[src/rtl/rstn_gen_if.sv]
// Handshake bundle between the reset generator, its requester and the
// destination reset domain it controls.
interface rstn_gen_if;
  logic i_soft_rst_req;
  logic i_dst_rst_n;
  logic o_rst_n;
  logic o_busy;
  logic o_done;
  logic o_err;

  modport master (
    output i_soft_rst_req,
    output i_dst_rst_n,
    input  o_rst_n,
    input  o_busy,
    input  o_done,
    input  o_err
  );

  modport slave (
    input  i_soft_rst_req,
    input  i_dst_rst_n,
    output o_rst_n,
    output o_busy,
    output o_done,
    output o_err
  );
endinterface

[src/rtl/rstn_gen.sv]
// Reset-generation side of the async-assert / sync-release scheme: drives a
// registered active-low reset into a destination domain and handshakes on its ack.
module rstn_gen #(
  parameter int unsigned RST_HOLD_CYC = 16,
  parameter int unsigned TIMEOUT_CYC  = 64,
  parameter int unsigned ACK_SYNC_LVL = 2
) (
  input  logic      i_clk,
  input  logic      i_asyn_rst_n,
  rstn_gen_if.slave bus
);

  localparam int unsigned      CNT_W     = $clog2(TIMEOUT_CYC + 1);
  localparam logic [CNT_W-1:0] HOLD_LAST = CNT_W'(RST_HOLD_CYC - 1);
  localparam logic [CNT_W-1:0] TO_LAST   = CNT_W'(TIMEOUT_CYC - 1);
  localparam logic [CNT_W-1:0] TO_MAX    = CNT_W'(TIMEOUT_CYC);
  localparam logic [CNT_W-1:0] CNT_ONE   = CNT_W'(1);
  localparam logic [CNT_W-1:0] CNT_ZERO  = CNT_W'(0);

  typedef enum logic [1:0] {
    ST_IDLE    = 2'd0,
    ST_ASSERT  = 2'd1,
    ST_RELEASE = 2'd2,
    ST_DONE    = 2'd3
  } state_e;

  state_e                  state_q, state_d;
  logic [CNT_W-1:0]        cnt_q, cnt_d;
  logic [ACK_SYNC_LVL-1:0] ack_sync_q;
  logic                    rst_n_q, rst_n_d;
  logic                    err_q, err_d;
  logic                    dst_ack_s;
  logic                    cnt_run_s;

  assign dst_ack_s = ack_sync_q[ACK_SYNC_LVL-1];

  // Bring the destination's reset level into this clock domain.
  always_ff @(posedge i_clk or negedge i_asyn_rst_n) begin
    if (!i_asyn_rst_n) begin
      ack_sync_q <= {ACK_SYNC_LVL{1'b0}};
    end else begin
      ack_sync_q <= {ack_sync_q[ACK_SYNC_LVL-2:0], bus.i_dst_rst_n};
    end
  end

  // Sequence FSM: next state, sticky error and the hold/timeout counter.
  always_comb begin
    state_d   = state_q;
    err_d     = err_q;
    cnt_d     = cnt_q;
    cnt_run_s = 1'b0;
    case (state_q)
      ST_IDLE: begin
        if (bus.i_soft_rst_req) begin
          state_d = ST_ASSERT;
          err_d   = 1'b0;
        end else begin
          state_d = ST_IDLE;
        end
      end
      ST_ASSERT: begin
        cnt_run_s = 1'b1;
        if ((cnt_q >= HOLD_LAST) && !dst_ack_s) begin
          state_d = ST_RELEASE;
        end else if (cnt_q == TO_LAST) begin
          state_d = ST_RELEASE;
          err_d   = 1'b1;
        end else begin
          state_d = ST_ASSERT;
        end
      end
      ST_RELEASE: begin
        cnt_run_s = 1'b1;
        if (dst_ack_s) begin
          state_d = ST_DONE;
        end else if (cnt_q == TO_LAST) begin
          state_d = ST_DONE;
          err_d   = 1'b1;
        end else begin
          state_d = ST_RELEASE;
        end
      end
      ST_DONE: begin
        state_d = ST_IDLE;
      end
      default: begin
        state_d = ST_IDLE;
      end
    endcase

    // Every transition is a state entry, so the counter restarts on any change.
    if (state_d != state_q) begin
      cnt_d = CNT_ZERO;
    end else if (cnt_run_s && (cnt_q != TO_MAX)) begin
      cnt_d = cnt_q + CNT_ONE;
    end else begin
      cnt_d = cnt_q;
    end

    rst_n_d = (state_d != ST_ASSERT);
  end

  // State, counter, error and the generated reset flop.
  always_ff @(posedge i_clk or negedge i_asyn_rst_n) begin
    if (!i_asyn_rst_n) begin
      state_q <= ST_ASSERT;
      cnt_q   <= CNT_ZERO;
      err_q   <= 1'b0;
      rst_n_q <= 1'b0;
    end else begin
      state_q <= state_d;
      cnt_q   <= cnt_d;
      err_q   <= err_d;
      rst_n_q <= rst_n_d;
    end
  end

  assign bus.o_rst_n = rst_n_q;
  assign bus.o_busy  = (state_q != ST_IDLE);
  assign bus.o_done  = (state_q == ST_DONE);
  assign bus.o_err   = err_q;

endmodule

[src/flat_wrapper.sv]
// flat-port wrapper written by rule: the top's interface ports become plain ports
module rstn_gen_flat 
#(
  parameter int unsigned RST_HOLD_CYC = 16,
  parameter int unsigned TIMEOUT_CYC  = 64,
  parameter int unsigned ACK_SYNC_LVL = 2
)
  (i_clk, i_asyn_rst_n, bus_i_soft_rst_req, bus_i_dst_rst_n, bus_o_rst_n, bus_o_busy, bus_o_done, bus_o_err);
  rstn_gen_if bus_i ();
  input  logic i_clk;
  input  logic i_asyn_rst_n;
  input wire logic [$bits(bus_i.i_soft_rst_req)-1:0] bus_i_soft_rst_req;
  input wire logic [$bits(bus_i.i_dst_rst_n)-1:0] bus_i_dst_rst_n;
  output wire logic [$bits(bus_i.o_rst_n)-1:0] bus_o_rst_n;
  output wire logic [$bits(bus_i.o_busy)-1:0] bus_o_busy;
  output wire logic [$bits(bus_i.o_done)-1:0] bus_o_done;
  output wire logic [$bits(bus_i.o_err)-1:0] bus_o_err;
  assign bus_i.i_soft_rst_req = bus_i_soft_rst_req;
  assign bus_i.i_dst_rst_n = bus_i_dst_rst_n;
  assign bus_o_rst_n = bus_i.o_rst_n;
  assign bus_o_busy = bus_i.o_busy;
  assign bus_o_done = bus_i.o_done;
  assign bus_o_err = bus_i.o_err;
  rstn_gen #(.RST_HOLD_CYC(RST_HOLD_CYC), .TIMEOUT_CYC(TIMEOUT_CYC), .ACK_SYNC_LVL(ACK_SYNC_LVL)) u_core (.i_clk(i_clk), .i_asyn_rst_n(i_asyn_rst_n), .bus(bus_i));
endmodule
[config.mk]
export PLATFORM = asap7
export DESIGN_NAME = rstn_gen_flat
export DESIGN_NICKNAME = d
export VERILOG_FILES = /design/src/rtl/rstn_gen_if.sv /design/src/rtl/rstn_gen.sv /design/src/flat_wrapper.sv
export SDC_FILE = /design/constraint.sdc
export NUM_CORES = 1
export LEC_CHECK = 0
export BUFFER_PORTS_ARGS = -buffer_cell BUFx2_ASAP7_75t_R
export CAP_MARGIN = 40
export CORE_MARGIN = 1.2
export CORE_UTILIZATION = 45
export CORNER = BC
export DETAILED_ROUTE_END_ITERATION = 16
export HOLD_SLACK_MARGIN = 5.0
export PLACE_DENSITY_LB_ADDON = 0.3
export SLEW_MARGIN = 20
export SYNTH_ARGS = -nofsm -noshare
export SYNTH_HDL_FRONTEND = slang
export SYNTH_SLANG_ARGS = --single-unit
[constraint.sdc]
# times in ps, capacitances in fF
create_clock -name i_clk -period 540 [get_ports i_clk]
set_input_delay 108 -clock i_clk [delete_from_list [all_inputs] [get_ports i_clk]]
set_output_delay 108 -clock i_clk [all_outputs]
set_load 0.5 [all_outputs]
==> impl_metrics.csv, run 1 <==
group,metric,value,unit
outcome,status,"finished clean",
yosys,synth_compound_area_share,19.9,%
yosys,ys_warn_count,1,
routing,vias,764,
timing,tightestPinTransition,65.4,ps
yosys,ys_seq_area_share,45.7,%
finish,final_area,12.9,um2
cts,cts_buffers,3,
hold_path,min_to,"u_core.ack_sync_q[1]",
yosys,ys_top_cells_by_count,"DFFASRHQNx1 (13), INVx1 (9), AO21x1 (6)",
timing,clock-skew-final,2.19,ps
die,die-area,53.2,um2
timing,tns,0,ps
routing,vias_per_cell,5.92,
routing,drt_wl_total,176,um
yosys,yosysMostFrequentCell,"DFFASRHQNx1",
yosys,synthCells,74,
place,hpwl,128,um
grt,grt_pass1_vias,712,
timing,maxSlewViolCount,0,
die,initial_core_util,48.8,%
timing,min_period_over_period,44.7,%
place,pre_cts_ws,328,ps
cts,cts_sinks,13,
setup_path,reg2reg_from,"u_core.state_q[1]",
routing,first_iter_violations,53,
yosys,synth_comb_area_leader,"simple AND/OR/NAND/NOR gates",
yosys,synth_cell_types,23,
hold_path,worstHoldStart,"u_core.ack_sync_q[0]",
yosys,netlist_top_cells_area,"DFFASRHQNx1 (46%), OA211x2 (5.4%), AO21x1 (4.9%)",
timing,slew_headroom,79.6,%
cts,post_cts.repair.setup_buffers,0,
yosys,synth_top_cell_by_area,"DFFASRHQNx1",
timing,max_freq,4140,MHz
die,die_y,7.29,um
power_and_ir_drop,powerDensity,10600,mW/mm2
power_and_ir_drop,leakage,6.22,nW
cts,cts_max_level,1,
cts,cts.hold.buffers_added,0,
die,die-width,7.29,um
yosys,ys_seq_elements,13,
routing,remaining_drc_errors,0,
grt,grt_max_degree,14,
yosys,syn_area,10.8,um2
cts,clk_pin_slew_worst_paths,17,ps
setup_path,worst-r2r-cell-count,4,
yosys,synth_xor_area_share,5.95,%
setup_path,start_kind,"register",
place,post-place-cells,125,
yosys,avgSynthCellArea,0.146,um2
hold_path,hp-class,"register to register",
timing,fin_crit,241,ps
finish,drive_above_1_share,31.6,%
die,placementRows,17,
die,core_area,22.1,um2
yosys,ys.flop_type,"DFFASRHQNx1",
setup_path,cp.arrival,133,ps
setup_path,path_max_fanout,10,
finish,finalNonFillerCells,129,
power_and_ir_drop,vdd.ir_drop.worst,2.49,mV
die,io_pins,8,
yosys,synthAdderAreaFrac,0,%
routing,final_antenna_net_count,0,
cts,ctsRootBufferMaster,"BUFx2",
finish,antenna_cells,0,
cts,ctsResizeCount,0,
grt,grt_pass1_wl,295,um
setup_path,r2r-end,"u_core.cnt_q[4]",
hold_path,holdPathStages,1,
timing,setup_viol,0,
cts,clockBufferDepth,2,
setup_path,endpoint_kind,"primary output",
setup_path,cp-startpoint,"u_core.state_q[1]",
flow_run,max_cap_viol_count,0,
setup_path,r2r_slack,339,ps
setup_path,required,432,ps
yosys,synth_top_cell_area_share,45.7,%
routing,dr.pass1.iters,2,
routing,wire_per_inst,1.36,um
yosys,async_flop_share,100,%
place,place_area,12.6,um2
grt,grtUsageTotal,4.49,%
timing,worst_slack,299,ps
place,gp_congestion,0.453,
cts,clock_latency,31,ps
finish,nFillCells,117,
finish,area_growth,19.3,%
grt,grt_overflow_total,0,
timing,grt_setup_unrepaired,"no",
yosys,synth-simple-area-share,22.2,%
cts,cts_tree,"built",
power_and_ir_drop,finalPower,136,uW
timing,hold_viol,0,
place,io_buffers,7,
setup_path,critPathKind,"register to primary output",
finish,final_nets,100,
## cells in the final DEF, fill, tap and decap left out
cell / Yosys / final
AND3x1: 2 / 2
OR5x1: 3 / 3
XOR2x2: 1 / 1
OAI21x1: 3 / 3
AND2x2: 5 / 5
AND4x1: 3 / 3
AOI22x1: 1 / 1
AOI21x1: 2 / 2
OR3x1: 3 / 3
TIEHIx1: 1 / 13
AO21x1: 6 / 6
NAND2x1: 3 / 3
OR4x1: 2 / 2
NOR2x1: 2 / 2
OA211x2: 5 / 5
BUFx2: 0 / 11
XNOR2x2: 3 / 3
INVx1: 9 / 9
OA21x2: 3 / 3
DFFASRHQNx1: 13 / 13
OR3x4: 1 / 1
OR2x2: 1 / 1
## worst max-delay path by stage
| stage | to | depth (start not counted) |
|---|---|---|
| global placement | u_core.cnt_q[3] | 5 |
| detailed placement | u_core.cnt_q[3] | 5 |
| finish | bus_o_busy | 2 |
| global route | bus_o_busy | 2 |
| floorplan | u_core.cnt_q[0] | 4 |
| CTS | bus_o_busy | 2 |
## sequential cells by signal, indices dropped and copies added (netlist names)
| register | count |
|---|---|
| u_core.state_q | 2 |
| u_core.bus.o_err | 1 |
| u_core.cnt_q | 7 |
| u_core.ack_sync_q | 2 |
| u_core.bus.o_rst_n | 1 |
## final cells by class
cell class                      count  area, um2  share of cell area (%)
Tie cell                           13      0.569                    4.42
Sequential cell                    13       4.93                    38.3
Timing Repair Buffer                7      0.510                    3.97
Clock buffer                        4      0.292                    2.27
Inverter                            9      0.394                    3.06
Tap cell                           34      0.991                    7.71
Multi-Input combinational cell     49       5.18                    40.2
## cell families after synthesis
family / count (synthesis)
other cells: 1
buf+inv: 11
flops: 13
compound gates: 20
xor+xnor: 4
simple gates: 25
## where the power goes
group | total, mW | switching (mW) | internal [mW]
registers | 0.0585 | 0.0163 | 0.0422
logic | 0.0557 | 0.0230 | 0.0327
clock network | 0.0216 | 0.0118 | 0.00985
## through the flow
step	hold WS, ps	utilization (%)
detailed placement	31.9	57.0
finish	31.7	58.3
floorplan	30.8	-
global placement	31.5	57.0
CTS	32.0	58.3
global route	32.9	58.3
## layer usage
| metal | global-route usage, % | wire (um) | vias up |
|---|---|---|---|
| M7 | 0 | 0 | - |
| M6 | 0 | 0 | 0 |
| M5 | 1.75 | 4 | 0 |
| M4 | 1.70 | 16 | 10 |
| M3 | 9.33 | 92 | 40 |
| M2 | 9.12 | 64 | 425 |
| M1 | - | - | 289 |
## critical path, stage by stage (launching register included)
cell	delay [ps]
DFFASRHQNx1	68
NAND2x1	19
BUFx2	15
Power figures use the tool's default switching activity.
==> run 2: changes to the inputs <==
ABC_AREA = 1   (was not set)
clock period = 240 ps   (was 540 ps; I/O delays follow)
==> run 2 against run 1 <==
  * Total power grew to 2.9 times the previous value
  * Clock power is 130% higher
  * Critical endpoint is now u_core.cnt_q[0]
  * Register-to-register slack worse by 300 ps
  * Critical path type is now register to register
  * Largest cell class unchanged
==> impl_metrics.csv, run 2 <==
group,metric,value,unit
finish,largest-register,"u_core.cnt_q",
cts,clock_latency,31,ps
yosys,ys_top_cells_by_count,"NAND2x1 (20), NOR2x1 (18), INVx1 (15)",
die,die_y,7.72,um
yosys,yosysMostFrequentCell,"NAND2x1",
power_and_ir_drop,clockPowerShare,12.3,%
timing,setup_viol,0,
yosys,netlist_top_cells_area,"DFFASRHQNx1 (39%), NAND2x1 (14%), NOR2x1 (12%)",
setup_path,crit_family,"flip-flops",
finish,multi_input_area,7.00,um2
setup_path,endpoint_kind,"register",
die,io_pins,8,
routing,wire_per_inst,1.17,um
routing,vias,792,
yosys,ys_seq_area_share,38.8,%
power_and_ir_drop,power.switching,202,uW
finish,most-common-layout-cells,"NAND2x1 (20), NOR2x1 (18), INVx1 (15)",
cts,clockBufferDepth,2,
timing,grt_setup_unrepaired,"no",
timing,worst_slack,43.6,ps
yosys,synth_top_cell_by_area,"DFFASRHQNx1",
timing,holdWs,14.3,ps
routing,first_iter_violations,8,
timing,min_period_over_period,81.9,%
power_and_ir_drop,powerDensity,26400,mW/mm2
cts,cts_max_level,1,
timing,maxSlewViolCount,0,
setup_path,cpMostUsedCell,"NOR2x1",
yosys,async_flop_share,100,%
setup_path,crit_slowest_cell,"DFFASRHQNx1",
power_and_ir_drop,swShare,50.7,%
routing,drt_wl_total,182,um
finish,nFillCells,155,
finish,layout_commonest_cell,"NAND2x1",
die,placementRows,19,
outcome,status,"finished clean",
yosys,syn_area,12.7,um2
die,die-area,59.5,um2
grt,grt_pass1_wl,316,um
routing,vias_per_cell,5.08,
yosys,synth_cell_types,17,
finish,drive_above_1_share,16.1,%
finish,area_growth,18.5,%
hold_path,hp-class,"input port to register",
finish,reg.largest.list,"u_core.cnt_q x7, u_core.ack_sync_q x2, u_core.state_q x2",
power_and_ir_drop,p_comb_share,54.5,%
place,pre_cts_ws,46.4,ps
finish,seq_area,4.93,um2
power_and_ir_drop,intPower,196,uW
setup_path,critPathMaxStageDelay,58,ps
die,core_area,26.9,um2
yosys,ys_warn_count,1,
power_and_ir_drop,vdd.ir_drop.worst,9.15,mV
grt,grt_pass1_vias,755,
place,hpwl,144,um
yosys,ys.flop_type,"DFFASRHQNx1",
yosys,synth_top_cell_area_share,38.8,%
timing,tightestPinTransition,52.7,ps
setup_path,path_max_fanout,6,
cts,ctsResizeCount,0,
timing,max_freq,5090,MHz
setup_path,worst-path-buf-inv,1,
setup_path,worstPathCellList,"INVx1 > NOR2x1 > NOR2x1 > AOI21x1 > XOR2x2 > NOR2x2",
grt,grt_overflow_total,0,
timing,fin_crit,196,ps
place,gp_congestion,0.450,
timing,slew_headroom,83.5,%
finish,antenna_cells,0,
finish,largest_reg_flops,7,
power_and_ir_drop,leakage,6.96,nW
cts,ctsRootBufferMaster,"BUFx2",
routing,final_antenna_net_count,0,
yosys,avgSynthCellArea,0.132,um2
place,io_buffers,7,
finish,final_nets,123,
die,die-width,7.72,um
power_and_ir_drop,seqPwrFrac,33.2,%
timing,tns,0,ps
flow_run,max_cap_viol_count,0,
setup_path,critPathKind,"register to register",
cts,clk_pin_slew_worst_paths,18,ps
setup_path,start_kind,"register",
grt,grtUsageTotal,4.18,%
grt,grt_max_degree,14,
timing,hold_viol,0,
cts,cts_sinks,13,
setup_path,cp.arrival,214,ps
routing,dr.pass1.iters,2,
cts,cts.hold.buffers_added,0,
yosys,synthCells,96,
die,initial_core_util,47.3,%
cts,post_cts.repair.setup_buffers,0,
cts,cts_buffers,3,
routing,remaining_drc_errors,0,
setup_path,required,258,ps
yosys,ys_seq_elements,13,
timing,clock-skew-final,1.95,ps
cts,cts_tree,"built",
[run 2: changes by cell type after synthesis, sizes merged, moves of 5 or more]
| cell | delta |
|---|---|
| OA211 | -5 |
| AO21 | -6 |
| NOR2 | +20 |
| NAND2 | +18 |
| AND2 | -5 |
| INV | +6 |
| AOI21 | +5 |
[run 2: kinds of logic (layout without fill, tap and decap cells)]
logic type	Yosys count	count (layout)	synth area share, %
flip-flops	13	13	38.8
buffers and inverters	16	26	5.85
XOR/XNOR	1	1	1.26
AO/OA/AOI/OAI	17	17	16.2
AND/OR/NAND/NOR	48	48	37.6
other	1	13	0.344
[run 2: area by class of cell]
class,count,share of cell area [%]
tap,38,7.36
inverter,15,4.36
timing repair buffer,7,3.39
clock buffer,4,1.94
tie,13,3.78
sequential,13,32.7
multi-input combinational,66,46.5
[run 2: per-layer routing]
metal | GRT usage, % | share of wire [%] | vias to the layer above | wire length (um)
M3 | 7.85 | 49 | 24 | 90
M6 | 0 | 0 | 0 | 0
M4 | 1.19 | 6.0 | 10 | 11
M1 | - | - | 324 | -
M7 | 0 | 0 | - | 0
M5 | 2.01 | 3.3 | 0 | 6
M2 | 9.51 | 41 | 434 | 74
[run 2: stage by stage]
stage               utilization (%)  cells  area (um2)  power (mW)
finish                         56.0    156        15.1       0.398
global route                   56.0    156        15.1       0.416
CTS                            56.0    156        15.1       0.400
detailed placement             55.0    152        14.8       0.351
global placement               55.0    152        14.8       0.350
floorplan                         -    108        13.2       0.324
[run 2: power groups by stage]
stage                     Sequential, mW  Combinational (mW)  Clock (mW)
after floorplan                    0.132               0.193           0
after global routing               0.134               0.229      0.0525
after CTS                          0.132               0.218      0.0497
final                              0.132               0.217      0.0491
after global placement             0.134               0.217           0
after detailed placement           0.134               0.217           0
[run 2: worst register-to-register path, stage by stage, from the launching register on]
cell and delay (ps):
DFFASRHQNx1 58, INVx1 21, NOR2x1 20, NOR2x1 15, AOI21x1 29, XOR2x2 34, NOR2x2 7
[run 2: path summary, 6_finish.rpt]
path | from | endpoint | slack (ps) | cells past startpoint
worst min-delay path | bus_i_dst_rst_n | u_core.ack_sync_q[0] | 14 | 1
worst max register to register | u_core.state_q[0] | u_core.cnt_q[0] | 44 | 6
max in group asynchronous | i_asyn_rst_n | u_core.state_q[0] | 197 | 1
worst max-delay path | u_core.state_q[0] | u_core.cnt_q[0] | 44 | 6
min in group asynchronous | i_asyn_rst_n | u_core.state_q[1] | 19 | 1
worst min register to register | u_core.ack_sync_q[0] | u_core.ack_sync_q[1] | 31 | 1
==> run 3: changes to the inputs <==
clock period = 170 ps   (was 240 ps; I/O delays follow)
==> run 3 against run 2 <==
  * The run now ends with negative setup slack unresolved
  * Non-clock buffer count up 30
  * Flip-flop and latch count unchanged
  * Critical endpoint is now u_core.cnt_q[3]
  * First-iteration DRC count up 38%
  * Clock skew up 0.70 ps
  * Final area up 20%
  * Largest cell class unchanged
  * Critical path type unchanged
  * Register-to-register slack worse by 47 ps
  * Setup slack worse by 47 ps
  * Combinational power up 110%
  * Die area unchanged
  * Sequential share of layout area down 5.4 points
  * Sequential power up 31%
==> impl_metrics.csv, run 3 (synthesized netlist as in run 2, its figures left out) <==
group,metric,value,unit
outcome,status,"complete, but fails checks",
outcome,violations,"negative setup slack",
die,placementRows,19,
place,hpwl,172,um
die,die-area,59.5,um2
flow_run,max_cap_viol_count,0,
routing,wire_per_inst,1.21,um
finish,largest_reg_flops,7,
place,pre_cts_ws,-0.963,ps
die,initial_core_util,47.3,%
power_and_ir_drop,finalPower,699,uW
die,io_pins,8,
finish,antenna_cells,0,
finish,nFillCells,142,
timing,max_freq,5760,MHz
place,io_buffers,7,
finish,reg.largest.list,"u_core.cnt_q x7, u_core.ack_sync_q x2, u_core.state_q x2",
cts,ctsRootBufferMaster,"BUFx2",
setup_path,cp.arrival,191,ps
setup_path,start_kind,"register",
timing,slew_headroom,86.1,%
finish,most-common-layout-cells,"BUFx3 (26), NAND2x1 (19), NOR2x1 (18)",
die,die-width,7.72,um
finish,layout_commonest_cell,"BUFx3",
setup_path,cpMostUsedCell,"NOR2x2",
power_and_ir_drop,powerDensity,38700,mW/mm2
cts,cts_sinks,13,
routing,remaining_drc_errors,0,
die,core_area,26.9,um2
finish,finalNonFillerCells,186,
timing,holdWs,12.8,ps
hold_path,hp-class,"input port to register",
routing,final_antenna_net_count,0,
finish,seq_area,4.93,um2
place,post-place-cells,172,
power_and_ir_drop,leakage,10.5,nW
setup_path,critPathMaxStageDelay,58,ps
routing,vias,928,
cts,cts_max_level,1,
setup_path,critPathKind,"register to register",
timing,grt_setup_unrepaired,"yes",
finish,multi_input_area,7.19,um2
finish,drive_above_1_share,35.8,%
finish,utilization,67.2,%
grt,grt_overflow_total,0,
place,gp_congestion,0.455,
setup_path,path_max_fanout,7,
timing,worst_slack,-3.66,ps
setup_path,crit_slowest_cell,"DFFASRHQNx1",
cts,clk_pin_slew_worst_paths,18,ps
timing,fin_crit,174,ps
finish,largest-register,"u_core.cnt_q",
setup_path,worstPathCellList,"NOR2x2 > NAND2x2 > NOR2x2 > AOI211x1 > NOR2x2 > NOR2x1",
finish,area_growth,42.1,%
grt,grtUsageTotal,5.30,%
timing,hold_viol,0,
routing,dr.pass1.iters,3,
routing,routed-wl-m4,12,um
setup_path,endpoint_kind,"register",
timing,clock-skew-final,2.65,ps
die,die_y,7.72,um
cts,clockBufferDepth,2,
setup_path,required,188,ps
cts,cts_buffers,3,
routing,vias_per_cell,4.99,
grt,grt_max_degree,14,
power_and_ir_drop,vdd.ir_drop.worst,18.3,mV
cts,cts_tree,"built",
finish,final_nets,153,
routing,drt_wl_total,225,um
timing,min_period_over_period,102,%
timing,tightestPinTransition,44.4,ps
setup_path,r2r_slack,-4,ps
routing,first_iter_violations,11,
timing,setup_viol,6,
cts,clock_latency,31,ps
routing,wl_m3,118,um
grt,grt_pass1_wl,397,um
timing,maxSlewViolCount,0,
routing,route.layer.m2.wl,86,um
grt,grt_pass1_vias,914,
## run 3: cell type report
cell class | count | share of cell area (%)
Clock buffer | 4 | 1.61
Timing Repair Buffer | 37 | 18.2
Multi-Input combinational cell | 66 | 39.8
Tap cell | 38 | 6.13
Inverter | 15 | 3.79
Tie cell | 13 | 3.15
Sequential cell | 13 | 27.3
## run 3: final timing paths
kind                                             end            startpoint  cells past startpoint
worst min-delay path            u_core.ack_sync_q[0]       bus_i_dst_rst_n                      2
min in group asynchronous            u_core.cnt_q[5]          i_asyn_rst_n                      2
worst min register to register  u_core.ack_sync_q[1]  u_core.ack_sync_q[0]                      1
worst max-delay path                 u_core.cnt_q[3]       u_core.cnt_q[0]                      6
worst max register to register       u_core.cnt_q[3]       u_core.cnt_q[0]                      6
max in group asynchronous          u_core.state_q[0]          i_asyn_rst_n                      2
## run 3: what timing repair did
item	4_1_cts	5_1_grt
pin swaps	6	11
hold buffers	1	1
gates resized for setup	2	1
setup endpoints to repair	8	11
gates cloned	0	0
setup buffers	7	2
endpoints found under the hold margin	1	12
## run 3: through the flow
stage / cell area (um2) / setup TNS [ps]
2_1_floorplan: 13.3 / -41.0
3_3_place_gp: 16.6 / -0.508
3_5_place_dp: 16.6 / -3.46
4_1_cts: 17.8 / -3.88
5_1_grt: 18.1 / -69.9
6_report: 18.1 / -13.6
## run 3: worst max-delay path, delay by kind of cell, from the launching register on
kind            cells  cell delay [ps]
simple gates        5               80
compound gates      1               18
flops               1               58
## run 3: where the power goes
group	switching [mW]	internal, mW
logic	0.249	0.207
registers	0.0344	0.139
clock network	0.0379	0.0313
total	0.322	0.377
## run 3: metal layers
| layer | GRT usage (%) | share of wire, % | vias to the layer above |
|---|---|---|---|
| M7 | 0 | 0 | - |
| M6 | 0 | 0 | 0 |
| M5 | 2.08 | 3.1 | 0 |
| M4 | 1.61 | 5.3 | 8 |
| M3 | 11.5 | 52 | 25 |
| M2 | 10.6 | 38 | 512 |
| M1 | - | - | 383 |
